File: src/rtl/busca_instrucao_pkg.sv
// Shared processor definitions: field widths, the halt opcode, the fetch-stage
// state encoding and the control-unit state constants.
package busca_instrucao_pkg;

  localparam int P_ADDR_W = 5;
  localparam int P_INST_W = 10;
  localparam int P_OPC_W  = 5;

  localparam logic [P_OPC_W-1:0] P_HALT_OPCODE = 5'b11111;

  typedef enum logic [2:0] {
    FS_IDLE   = 3'd0,
    FS_ISSUE  = 3'd1,
    FS_LATCH  = 3'd2,
    FS_VALID  = 3'd3,
    FS_HALTED = 3'd4
  } fetch_state_t;

  typedef enum logic [1:0] {
    CU_WAIT    = 2'd0,
    CU_DECODE  = 2'd1,
    CU_EXECUTE = 2'd2
  } cu_state_t;

  // The fetch stage is busy whenever it is neither parked nor stopped.
  function automatic logic fetch_busy(input fetch_state_t s);
    return !(s == FS_IDLE || s == FS_HALTED);
  endfunction

endpackage

File: src/rtl/busca_instrucao_contador_pc.sv
// Program counter: synchronous clear, parallel load, increment wrapping
// modulo 2^ADDR_W, otherwise hold.
module contador_pc #(
  parameter int ADDR_W = 5
) (
  input  logic              clock,
  input  logic              reset,
  input  logic              i_load,
  input  logic [ADDR_W-1:0] i_load_val,
  input  logic              i_inc,
  output logic [ADDR_W-1:0] o_pc
);

  logic [ADDR_W-1:0] r_pc;

  always_ff @(posedge clock) begin
    if (reset) begin
      r_pc <= '0;
    end else if (i_load) begin
      r_pc <= i_load_val;
    end else if (i_inc) begin
      r_pc <= r_pc + ADDR_W'(1);
    end
  end

  assign o_pc = r_pc;

endmodule

File: src/rtl/busca_instrucao.sv
// Instruction fetch stage: drives a synchronous ROM from the PC, latches the
// returned word and presents it to the control unit over valid/ready.
module busca_instrucao
  import busca_instrucao_pkg::*;
#(
  parameter int                ADDR_W      = P_ADDR_W,
  parameter int                INST_W      = P_INST_W,
  parameter int                OPC_W       = P_OPC_W,
  parameter logic [OPC_W-1:0]  HALT_OPCODE = P_HALT_OPCODE
) (
  input  logic                    clock,
  input  logic                    reset,
  input  logic                    start,
  output logic [ADDR_W-1:0]       rom_address,
  input  logic [INST_W-1:0]       rom_q,
  output logic                    inst_valid,
  input  logic                    inst_ready,
  output logic [OPC_W-1:0]        inst_opcode,
  output logic [INST_W-OPC_W-1:0] inst_operand,
  output logic [ADDR_W-1:0]       inst_pc,
  input  logic                    jump_en,
  input  logic [ADDR_W-1:0]       jump_target,
  output logic                    busy,
  output logic                    halted
);

  // Handshake: an instruction is transferred on a rising edge where
  // inst_valid and inst_ready are both high; the presented fields hold
  // steady while inst_valid is high and inst_ready is low.

  fetch_state_t              r_state;
  fetch_state_t              w_next_state;
  logic [OPC_W-1:0]          r_opcode;
  logic [INST_W-OPC_W-1:0]   r_operand;
  logic [ADDR_W-1:0]         r_inst_pc;
  logic [ADDR_W-1:0]         w_pc;
  logic                      w_pc_load;
  logic [ADDR_W-1:0]         w_pc_load_val;
  logic                      w_pc_inc;
  logic                      w_handshake;
  logic                      w_is_halt;

  contador_pc #(.ADDR_W(ADDR_W)) u_pc (
    .clock      (clock),
    .reset      (reset),
    .i_load     (w_pc_load),
    .i_load_val (w_pc_load_val),
    .i_inc      (w_pc_inc),
    .o_pc       (w_pc)
  );

  assign w_handshake = (r_state == FS_VALID) && inst_ready;
  assign w_is_halt   = (r_opcode == HALT_OPCODE);

  always_ff @(posedge clock) begin
    if (reset) begin
      r_state <= FS_IDLE;
    end else begin
      r_state <= w_next_state;
    end
  end

  always_comb begin
    w_next_state  = r_state;
    w_pc_load     = 1'b0;
    w_pc_load_val = '0;
    w_pc_inc      = 1'b0;
    case (r_state)
      FS_IDLE: begin
        if (start) begin
          w_next_state = FS_ISSUE;
          w_pc_load    = 1'b1;
        end
      end
      FS_ISSUE: w_next_state = FS_LATCH;
      FS_LATCH: w_next_state = FS_VALID;
      FS_VALID: begin
        if (w_handshake) begin
          // A halt freezes the PC where it is; a jump request with it is dropped.
          if (w_is_halt) begin
            w_next_state = FS_HALTED;
          end else begin
            w_next_state = FS_ISSUE;
            if (jump_en) begin
              w_pc_load     = 1'b1;
              w_pc_load_val = jump_target;
            end else begin
              w_pc_inc = 1'b1;
            end
          end
        end
      end
      FS_HALTED: w_next_state = FS_HALTED;
      default:   w_next_state = FS_IDLE;
    endcase
  end

  // rom_q carries the word addressed during ISSUE by the time we reach LATCH.
  always_ff @(posedge clock) begin
    if (reset) begin
      r_opcode  <= '0;
      r_operand <= '0;
      r_inst_pc <= '0;
    end else if (r_state == FS_LATCH) begin
      r_opcode  <= rom_q[INST_W-1 -: OPC_W];
      r_operand <= rom_q[INST_W-OPC_W-1:0];
      r_inst_pc <= w_pc;
    end
  end

  assign rom_address  = w_pc;
  assign inst_valid   = (r_state == FS_VALID);
  assign inst_opcode  = r_opcode;
  assign inst_operand = r_operand;
  assign inst_pc      = r_inst_pc;
  assign busy         = fetch_busy(r_state);
  assign halted       = (r_state == FS_HALTED);

endmodule

File: config.mk
export PLATFORM = ihp-sg13g2
export DESIGN_NAME = busca_instrucao
export DESIGN_NICKNAME = d
export VERILOG_FILES = /design/src/rtl/busca_instrucao_pkg.sv /design/src/rtl/busca_instrucao_contador_pc.sv /design/src/rtl/busca_instrucao.sv
export SDC_FILE = /design/constraint.sdc
export NUM_CORES = 1
export LEC_CHECK = 0
export BUFFER_PORTS_ARGS = -buffer_cell sg13g2_buf_2
export CORE_ASPECT_RATIO = 1.2
export CORE_UTILIZATION = 45
export CTS_CLUSTER_SIZE = 6
export DETAILED_ROUTE_END_ITERATION = 7
export PLACE_DENSITY = 0.69
export SETUP_SLACK_MARGIN = 0.02
export SLEW_MARGIN = 0
export SYNTH_ARGS = -nofsm -noshare
export SYNTH_HDL_FRONTEND = slang
export SYNTH_SLANG_ARGS = --single-unit
File: constraint.sdc
create_clock -name clock -period 1.9 [get_ports clock]
set_clock_uncertainty 0.15 [all_clocks]
set_input_delay 0.285 -clock clock [delete_from_list [all_inputs] [get_ports clock]]
set_output_delay 0.285 -clock clock [all_outputs]
set_load 0.01 [all_outputs]
After elaboration in Yosys (flattened, before gate mapping)
Index checks and enable logic that the tools add are counted.
Word-level totals
  memory bits (writable): 0
  logic and storage cells: 38
  flip-flop bits (word level): 23
  output and inout bits: 23
  bits of input ports: 20
  latch bits: 0
  memories: 0
  bits in read-only memories: 0
Operators by class
  shifts and indexed selects: 0
  div/mod/pow operators: 0
  equal/unequal tests: 7
  bitwise gates (word level): 0
  multipliers: 0
  $add $sub $neg: 1
  order comparisons: 0
  reductions and logical operators: 6
  mux-type cells: 19
Operator list (count)
  $mux W5: 6
  $pmux W3 S5: 1
  $mux W3: 3
  $mux W1: 8
  $eq A3 B2 Y1 const B: 2
  $add A5 B1 Y5 const B: 1
  $eq A5 B5 Y1 const B: 1
  $eq A3 B1 Y1 const B: 1
  $eq A3 B3 Y1 const B: 1
  $logic_not A3 Y1: 1
  $ne A2 B1 Y1 const B: 1
  $ne A2 B2 Y1 const B: 1
  $pmux W1 S2: 1
  $reduce_and A2 Y1: 1
  $reduce_bool A2 Y1: 1
  $logic_and A1 B1 Y1: 1
  $logic_not A1 Y1: 1
  $logic_or A1 B1 Y1: 1

Longest topological paths before layout
Gate-level depths: netlist of the first run.
  depth after elaboration: 6
  gate-level depth with buffers: 6
  mapped depth without buffers: 5

Modules after synthesis
Synthesis of the first run repeated with hierarchy kept, for this count alone.
Second synthesis, totals
  cell total of the unflattened synthesis: 138
  area total of the unflattened synthesis: 2258.9 µm²
By module, submodules not included
  busca_instrucao: instances 1, area an instance 1745.5 µm², seq. area each 881.8 µm², cells an instance 107
  contador_pc: instances 1, area an instance 513.5 µm², seq. area each 244.9 µm², cells an instance 31

Worst setup path after synthesis of the first run
OpenSTA, ideal clock, no wires.
  path type: input-to-reg
  from: input port inst_ready
  to: register u_pc.r_pc[2] (netlist: u_pc.o_pc[2])
  stages: 5
  arrival: 814 ps
  buffers on the path: 0
  slack: 798 ps
  cells stage by stage: nand3_1 > nor2_2 > and2_1 > nand3_1 > a221oi_1
Between the ends
  longest elaborated chain between the ends: 4
  elaborated cells on any way between the ends: 9
  those cells by class: mux: 7; reduce/logical: 2
Ends and longest elaborated chain
  start: declaration: RTL line busca_instrucao.sv:17  | input logic inst_ready,
  $logic_and A1 B1 Y1 *: RTL line busca_instrucao.sv:52  | assign w_handshake = (r_state == FS_VALID) && inst_ready;
  $mux W1 / $mux W5 (equally long branches): RTL line busca_instrucao.sv:78  | if (w_handshake) begin
  $pmux W1 S2 (tied with other cells): RTL line busca_instrucao.sv:68  | case (r_state)
  $mux W5 / $reduce_bool A2 Y1 (equally long branches)
  end signal: assignment: RTL line busca_instrucao_contador_pc.sv:20  | r_pc <= i_load_val;
  end signal: assignment: RTL line busca_instrucao_contador_pc.sv:22  | r_pc <= r_pc + ADDR_W'(1);
  end: declaration: RTL line busca_instrucao_contador_pc.sv:14  | logic [ADDR_W-1:0] r_pc;
Every way passes the cells marked *; elsewhere a longest branch is shown, timed or not.
A chain may end at the register's enable or synchronous reset.

Worst setup path after layout of the first run
  from: register r_state[2]
  to: register r_inst_pc[2] (netlist: inst_pc[2])
Between the ends
  longest elaborated chain between the ends: 1
Ends and longest elaborated chain
  start: declaration: RTL line busca_instrucao.sv:31  | fetch_state_t r_state;
  start signal: assignment: RTL line busca_instrucao.sv:59  | r_state <= w_next_state;
  $eq A3 B2 Y1: RTL line busca_instrucao.sv:104  | end else if (r_state == FS_LATCH) begin
  end signal: assignment: RTL line busca_instrucao.sv:107  | r_inst_pc <= w_pc;
  end: declaration: RTL line busca_instrucao.sv:35  | logic [ADDR_W-1:0] r_inst_pc;
Every way passes these cells.

==> reports/qor.yml, run 1 <==
wire_per_inst_um: 21.1
worstPathArrival_ns: 1.14
synth_seq_cells: 23
slowest_stage: "dfrbpq_1"
grt_pass1_wl_um: 7070
fin_ws_ns: 0.677
p_int_uw: 832
grt_overflow: 0
seqCellArea_mm2: 0.00113
die_y_um: 110
synth.area.top_cells: "dfrbpq_1 54%, nand2_1 13%, a21oi_1 8.7%"
postPlaceCellArea_mm2: 0.00264
cp.depth: 5
num_vias: 1110
synth_top_cell_by_area: "dfrbpq_1"
area_delta_synth_final_pct: 29.7
period_share: 0.644
drv_fanout: 0
grt_use_metal3: 0.0865
status: "finished, final reports clean"
rrSetupSlack_ns: 0.68
swShare: 0.181
final_max_slew_viol_count: 0
io_buffers: 42
cpMostUsedCell: "nand2_1"
endpoint_kind: "register"
max_stage_delay_ns: 0.24
cap_violations: 0
synth_cell_types: 22
taps: 0
synth.top_cell.area_share: 0.537
setup_viol: 0
clockPowerShare: 0.201
clockRootBuffer: "buf_4"
dieArea_mm2: 0.0107
p_switching_uw: 184
pre_cts_slack_ns: 0.644
cp_top_family: "simple AND/OR/NAND/NOR gates"
grt.total_usage: 0.0625
ctsResizeCount: 0
drt-vias-per-instance: 5.34
slew-limit-headroom: 0.916
hold_violations: 0
dr.pass1.iters: 4
p_leak_nw: 112
htree_levels: 2
diodes: 0
rsz0062_at_grt: "false"
fin_nets: 229
worst_pin_slew_ns: 0.212
totalWireLength_um: 4400
postCtsSetupBuffers: 0
post_synth.cell_area_avg_um2: 15.3
grt_use_metal4: 0
place_congestion: 0.528
synth_commonest_cells: "39 x nand2_1, 23 x dfrbpq_1, 20 x a21oi_1"
drive_above_1_share: 0.231
ir_drop_mv: 1.84
hold_path.class: "in2reg"
cts_buffers: 5
rr_worst_depth: 5
num_rows: 19
core_mm2: 0.00445
grt_max_degree: 9
worstPathRequired_ns: 1.82
synth_most_common_cell: "nand2_1"
fillers: 274
fin_tns_setup_ns: 0
path_max_fanout: 8
drc: 0
start_kind: "register"
power_frac_seq: 0.690
combPwrFrac: 0.109
dpl.hpwl_um: 3570
path_clk_slew_ns: 0.04
final_area_mm2: 0.00272
syn_area_mm2: 0.00210
pin_count: 43
layout_min_cycle_time_ns: 1.22
clock_path_buffers: 2
path_class: "reg2reg"
crit_path_end: "inst_pc[2]"
multi_input_comb_area_um2: 884
clock.fmax_ghz: 0.818
critical_path_buf_inv_count: 1
drtIter0Drc: 86
clkLatencyLatePin_ns: 0.20
antenna_found_initial: 0
yosysSeqAreaShare: 0.537
chipWidth_um: 97.3
path_cells: "nor2_1, nand2_1, buf_1, nand2_1, a21oi_1"
start_util: 0.472
syn_inst: 137
cts_tree: "done"
rr_endpoint: "inst_pc[2]"
cts_hold_buf: 0
yosysWarnings: 1
grt.busiest_layer: "Metal2"
r2r_start: "r_state[2]"
use_metal2: 0.174
cellPowerDensity_mw_per_mm2: 373
design_power_total_mw: 1.02
drtAntennaViolNets: 0
setup.worst_path.start: "r_state[2]"
synthFlopType: "dfrbpq_1"
grt_pass1_vias: 1076
cts_sinks: 23
==> worst min path at each step <==
stage	cells past startpoint	from	slack [ns]	end
after floorplan	2	inst_operand[0]	0.15	inst_operand[0]
after global placement	2	inst_operand[0]	0.14	inst_operand[0]
after detailed placement	2	inst_operand[1]	0.14	inst_operand[1]
after CTS	2	reset	0.07	u_pc.o_pc[0]
after global routing	2	reset	0.08	u_pc.o_pc[0]
final	2	reset	0.08	u_pc.o_pc[0]
==> metrics by stage <==
stage                     hold slack (ns)  instances   util
after CTS                          0.0742        208  0.612
after global routing               0.0838        208  0.612
after detailed placement            0.140        202  0.594
after floorplan                     0.153        159      -
final                              0.0783        208  0.612
after global placement              0.135        202  0.594
==> power groups by stage <==
stage               clock network, mW  registers (mW)  logic [mW]
detailed placement                  0           0.709       0.110
global placement                    0           0.708       0.106
global route                    0.235           0.703       0.125
finish                          0.204           0.701       0.110
floorplan                           0           0.711      0.0585
CTS                             0.212           0.701       0.111
==> kinds of logic (layout without fill, tap and decap cells) <==
group,after synthesis,count (layout),synth area share
xor gates and xnor gates,3,3,0.0208
buffers and inverters,12,61,0.0381
AOI/OAI and AO/OA,28,28,0.130
DFF,23,23,0.537
other,1,23,0.00346
and+or+nand+nor,70,70,0.271
==> area by class of cell <==
type | instances | share of cell area
Clock buffer | 5 | 0.0267
Clock inverter | 1 | 0.00200
Inverter | 6 | 0.0120
Multi-Input combinational cell | 101 | 0.325
Sequential cell | 23 | 0.414
Tie cell | 23 | 0.0614
Timing Repair Buffer | 49 | 0.159
==> placed cells by master, fill, tap and decap left out, types with 5 or more instances in the layout <==
cell      count
buf_1         7
a21oi_1      20
buf_4         5
buf_2        42
tiehi        23
nand2_1      39
nand3_1       7
and2_1        5
nor2_1        6
inv_1         7
dfrbpq_1     23
==> state kept, by name, summed over array words and instances (netlist names) <==
name,cells
inst_operand,5
inst_opcode,5
inst_pc,5
r_state,3
u_pc.o_pc,5
==> layer usage <==
metal | routed length, um | vias to the layer above
Metal5 | 0 | -
Metal4 | 76 | 0
Metal3 | 1730 | 23
Metal2 | 2590 | 490
Metal1 | - | 597
Power figures use the tool's default switching activity.
==> inputs of run 2 (changes only) <==
Settings changed: ABC_AREA set to 1.
Clock period 1.9 ns to 1.3 ns, I/O delays scaled along.
==> reports/qor.yml, run 2 <==
clock_path_buffers: 2  # unchanged
final_common_cell: "buf_2"
setup_viol: 0  # unchanged
min_from: "rom_q[9]"
path_clk_slew_ns: 0.04  # about the same
syn_area_mm2: 0.00212  # +0.87%
grt_overflow: 0  # unchanged
drc: 0  # unchanged
cpMostUsedCell: "buf_1"
layout_min_cycle_time_ns: 1.16  # -0.0608 ns
cts_tree: "done"
worstHoldPathCells: 3  # +1
holdWs_ns: 0.0580  # -0.0203 ns
core_mm2: 0.00445  # unchanged
synth_commonest_cells: "27 x inv_1, 23 x a21oi_1, 23 x dfrbpq_1"
synthFlopType: "dfrbpq_1"
fin_tns_setup_ns: 0  # unchanged
rr_endpoint: "inst_opcode[4]"
clkLatencyLatePin_ns: 0.19  # about the same
yosysSeqAreaShare: 0.533  # -0.00462
critical_path_buf_inv_count: 2  # +1
status: "finished, final reports clean"
ir_drop_mv: 4.84  # +160%
final_max_slew_viol_count: 0  # unchanged
area_delta_synth_final_pct: 34.6
slew-limit-headroom: 0.899  # -0.0169
dr.pass1.iters: 4  # unchanged
slowest_stage: "dfrbpq_1"
worstPathArrival_ns: 1.08  # -0.06 ns
p_leak_nw: 112  # -0.35%
fin_nets: 247  # +7.9%
drt-vias-per-instance: 4.92  # -7.9%
place_congestion: 0.490  # -7.1%
rr_worst_depth: 5  # unchanged
synth.area.top_cells: "dfrbpq_1 53%, a21oi_1 9.9%, o21ai_1 9.0%"
clockRootBuffer: "buf_4"
routedLengthmetal2_um: 2060  # -20%
post_synth.cell_area_avg_um2: 14.8  # -3.4%
cap_violations: 0  # unchanged
dpl.hpwl_um: 3270  # -8.5%
taps: 0  # unchanged
rsz0062_at_grt: "false"
antenna_found_initial: 0  # unchanged
wire_per_inst_um: 17.4  # -18%
final_core_util: 0.640  # +0.0286
hold_path.class: "in2reg"
path_cells: "nor2_1, nand2_1, buf_1, buf_1, a21oi_1"
drtIter0Drc: 49  # -43%
grt.total_usage: 0.0553  # -0.00716
cp_top_family: "simple AND/OR/NAND/NOR gates"
final_cell_mix: "43 x buf_2, 28 x inv_1, 23 x a21oi_1, 23 x dfrbpq_1, 23 x tiehi"
drive_above_1_share: 0.230  # -0.000681
diodes: 0  # unchanged
routed-wl-metal3_um: 1700  # -1.6%
highest_layer: "Metal4"
chipWidth_um: 97.6  # +0.27%
path_class: "reg2reg"
yosysWarnings: 1  # unchanged
drtAntennaViolNets: 0  # unchanged
synth_most_common_cell: "inv_1"
worst_pin_slew_ns: 0.254  # +0.0424 ns
max_stage_delay_ns: 0.22  # -0.02 ns
clock.fmax_ghz: 0.861  # +5.2%
dieArea_mm2: 0.0107  # +0.56%
synth_seq_cells: 23  # unchanged
grt_pass1_wl_um: 6450  # -8.8%
cellPowerDensity_mw_per_mm2: 589  # +58%
num_vias: 1111  # +0.090%
endpoint_kind: "register"
synth_top_cell_by_area: "dfrbpq_1"
worstPathRequired_ns: 1.22  # -0.60 ns
synth.top_cell.area_share: 0.533  # -0.00462
totalWireLength_um: 3920  # -11%
start_util: 0.476  # +0.00408
pin_count: 43  # unchanged
grt_max_degree: 9  # unchanged
die_y_um: 110  # +0.29%
io_buffers: 42  # unchanged
cts_sinks: 23  # unchanged
num_rows: 19  # unchanged
path_max_fanout: 8  # unchanged
cts_buffers: 5  # unchanged
hold_end: "inst_opcode[4]"
start_kind: "register"
hold_violations: 0  # unchanged
wl_metal4_um: 158  # +110%
synth_cell_types: 17  # -23%
drv_fanout: 0  # unchanged
grt_pass1_vias: 1135  # +5.5%
period_share: 0.894  # +0.250
r2r_start: "r_state[2]"
rrSetupSlack_ns: 0.14  # -0.54 ns
htree_levels: 2  # unchanged
syn_inst: 143  # +4.4%
==> run 2: cell types whose count changed after synthesis, sizes merged, moves of 2 or more <==
cell / previous run / this run
xor2: 0 / 2
o21ai: 4 / 21
nand2: 39 / 8
nor3: 4 / 7
and2: 5 / 0
nor4: 2 / 0
a221oi: 3 / 0
inv: 6 / 27
a21oi: 20 / 23
nor2b: 1 / 8
==> run 2: metal layers <==
metal,vias up,global-route usage
Metal4,0,0
Metal3,24,0.0893
Metal2,459,0.137
Metal1,628,-
Metal5,-,0
==> run 2: worst max-delay path by stage <==
| stage | startpoint | end | cells after the start |
|---|---|---|---|
| after floorplan | r_state[1] | u_pc.o_pc[0] | 6 |
| after global placement | r_state[2] | inst_opcode[4] | 5 |
| after detailed placement | r_state[1] | u_pc.o_pc[3] | 7 |
| after CTS | r_state[1] | u_pc.o_pc[1] | 7 |
| after global routing | r_state[1] | u_pc.o_pc[0] | 6 |
| final | r_state[2] | inst_opcode[4] | 5 |
==> run 2: worst reg2reg max path, delay by kind of cell, from the launching register on <==
| family | cells | stage delay [ns] |
|---|---|---|
| buffers and inverters | 2 | 0.30 |
| flip-flops | 1 | 0.22 |
| AO/OA/AOI/OAI | 1 | 0.07 |
| AND/OR/NAND/NOR | 2 | 0.30 |
==> run 2: kinds of logic after synthesis <==
kind of cell | Yosys count | share of synthesized area
other | 1 | 0.00343
buffers and inverters | 32 | 0.0866
AOI/OAI and AO/OA | 44 | 0.189
and+or+nand+nor | 39 | 0.161
DFF | 23 | 0.533
xor gates and xnor gates | 4 | 0.0274
==> run 2: area by class of cell <==
class | instances | area (um2)
sequential | 23 | 1130
fill | 242 | 1600
multi-input combinational | 87 | 806
inverter | 27 | 147
clock buffer | 5 | 72.6
tie | 23 | 167
timing repair buffer | 60 | 523
clock inverter | 1 | 5.44
==> run 2: power breakdown <==
group / switching (mW) / internal, mW
clock network: 0.151 / 0.144
registers: 0.0394 / 1.06
logic: 0.148 / 0.130
==> run 2: per-stage QoR <==
stage	power, mW	setup WS (ns)	instance area [um2]	instances
floorplan	1.26	0.175	2280	165
global placement	1.38	0.186	2710	214
detailed placement	1.39	0.149	2710	214
CTS	1.69	0.131	2800	221
global route	1.76	0.0208	2850	226
finish	1.68	0.138	2850	226
==> run 2: timing repair <==
action                                  in CTS  in global routing
gates resized for setup                      0                  2
setup buffers                                0                  5
hold buffers                                 1                  0
endpoints found under the hold margin        2                  0
endpoints found under the setup margin       0                  5
==> inputs of run 3 (changes only) <==
Settings changed: ABC_AREA 1 to unset, CTS_CLUSTER_SIZE 6 to 7.
==> reports/qor.yml, run 3 (same netlist as run 1, synthesis figures left out) <==
period_share: 0.892  # -0.00130
chipWidth_um: 97.3  # -0.27%
drtAntennaViolNets: 0  # unchanged
path_class: "reg2reg"
slowest_stage: "dfrbpq_1"
cap_violations: 0  # unchanged
num_rows: 19  # unchanged
clkLatencyLatePin_ns: 0.19  # about the same
totalWireLength_um: 4300  # +9.7%
slew-limit-headroom: 0.925  # +0.0264
final_cell_mix: "43 x buf_2, 39 x nand2_1, 23 x dfrbpq_1, 23 x tiehi, 20 x a21oi_1"
htree_levels: 2  # unchanged
antenna_found_initial: 0  # unchanged
grt.total_usage: 0.0601  # +0.00479
core_mm2: 0.00445  # unchanged
grt_pass1_wl_um: 6980  # +8.1%
rsz0062_at_grt: "false"
layout_min_cycle_time_ns: 1.16  # -0.00169 ns
cts_tree: "done"
drive_above_1_share: 0.237  # +0.00688
path_clk_slew_ns: 0.04  # about the same
clock_path_buffers: 2  # unchanged
power_frac_seq: 0.691  # +0.033
hold_path.class: "in2reg"
max_stage_delay_ns: 0.24  # +0.02 ns
io_buffers: 42  # unchanged
dieArea_mm2: 0.0107  # -0.56%
final_common_cell: "buf_2"
taps: 0  # unchanged
path_max_fanout: 6  # -2
r2r_start: "r_state[1]"
min_from: "rom_q[2]"
start_kind: "register"
layout.cells.non_filler: 211  # -6.6%
p_switching_uw: 263  # -22%
fillers: 239  # -1.2%
wire_per_inst_um: 20.4  # +18%
area_delta_synth_final_pct: 30.9
diodes: 0  # unchanged
final_max_slew_viol_count: 0  # unchanged
num_vias: 1106  # -0.45%
setup.worst_path.start: "r_state[1]"
dr.pass1.iters: 4  # unchanged
cp_top_family: "simple AND/OR/NAND/NOR gates"
p_int_mw: 1.22  # -9.0%
final_core_util: 0.617  # -0.0228
dp.cells: 205  # -4.2%
fin_nets: 232  # -6.1%
pin_count: 43  # unchanged
drc: 0  # unchanged
cpMostUsedCell: "nand3_1"
drv_fanout: 0  # unchanged
clock.fmax_ghz: 0.862  # +0.15%
status: "finished, final reports clean"
setup_viol: 0  # unchanged
cts_buffers: 5  # unchanged
combPwrFrac: 0.111  # -0.055
ir_drop_mv: 2.94  # -39%
drtIter0Drc: 80  # +63%
place_congestion: 0.527  # +7.5%
path_cells: "nand3_1, nor2_2, and2_1, nand3_1, a221oi_1"
clockRootBuffer: "buf_4"
fin_tns_setup_ns: 0  # unchanged
drt-vias-per-instance: 5.24  # +6.6%
grt_pass1_vias: 1116  # -1.7%
worstPathArrival_ns: 1.06  # -0.02 ns
cellPowerDensity_mw_per_mm2: 540  # -8.4%
design_power_total_mw: 1.48  # -12%
start_util: 0.472  # -0.00408
hold_violations: 0  # unchanged
postCtsSetupBuffers: 0  # unchanged
cts_sinks: 23  # unchanged
dpl.hpwl_um: 3600  # +10%
swShare: 0.178  # -0.0238
clockPowerShare: 0.198  # +0.022
grt_max_degree: 9  # unchanged
p_leak_nw: 119  # +6.1%
endpoint_kind: "register"
worstPathRequired_ns: 1.20  # -0.02 ns
worst_pin_slew_ns: 0.188  # -0.0662 ns
die_y_um: 110  # -0.29%
grt_overflow: 0  # unchanged
critical_path_buf_inv_count: 0  # -2
[run 3: cell count changes in the layout (fill, tap and decap cells not counted), moves of 3 or more]
cell,previous run,this run
nand2_1,6,39
inv_1,28,7
o21ai_1,21,4
buf_1,16,9
nor2b_1,8,1
and2_1,0,4
a21oi_1,23,20
a221oi_1,0,3
[run 3: tightest hold or removal path: stages]
cell and delay, ns:
buf_2 0.06, nand2_1 0.03, a21oi_1 0.05
[run 3: layer usage]
metal	part of all wire	wire [um]	vias up	global-route usage
Metal2	0.58	2510	480	0.171
Metal3	0.39	1660	22	0.0803
Metal5	0	0	-	0
Metal4	0.030	131	0	0
Metal1	-	-	604	-
[run 3: what timing repair did]
action | CTS | global route
hold buffers | 0 | 0
resized for setup | 0 | 1
setup endpoints to repair | 0 | 1
[run 3: worst paths after layout]
path                endpoint  slack (ns)  cells after the start
max             u_pc.o_pc[2]        0.14                      5
min          inst_operand[2]        0.03                      3
max reg2reg     u_pc.o_pc[2]        0.14                      5
min reg2reg       inst_pc[3]        0.15                      2
[run 3: cell type report]
type / instances / area (um2) / share of cell area
Clock buffer: 5 / 72.6 / 0.0264
Clock inverter: 1 / 5.44 / 0.00198
Inverter: 6 / 32.7 / 0.0119
Multi-Input combinational cell: 101 / 885 / 0.323
Sequential cell: 23 / 1130 / 0.410
Tie cell: 23 / 167 / 0.0608
Timing Repair Buffer: 52 / 455 / 0.166
[run 3: metrics by stage]
stage | cell area (um2) | hold slack [ns] | setup slack [ns]
2_1_floorplan | 2260 | 0.104 | 0.251
3_3_place_gp | 2670 | 0.134 | 0.166
3_5_place_dp | 2670 | 0.142 | 0.121
4_1_cts | 2740 | 0.0163 | 0.116
5_1_grt | 2750 | 0.0187 | 0.0222
6_report | 2750 | 0.0252 | 0.140
[run 3: power groups by stage]
stage	clock (mW)	sequential (mW)	combinational, mW
2_1_floorplan	0	1.04	0.0855
3_3_place_gp	0	1.03	0.160
3_5_place_dp	0	1.04	0.164
4_1_cts	0.303	1.02	0.165
5_1_grt	0.336	1.03	0.185
6_report	0.294	1.02	0.164
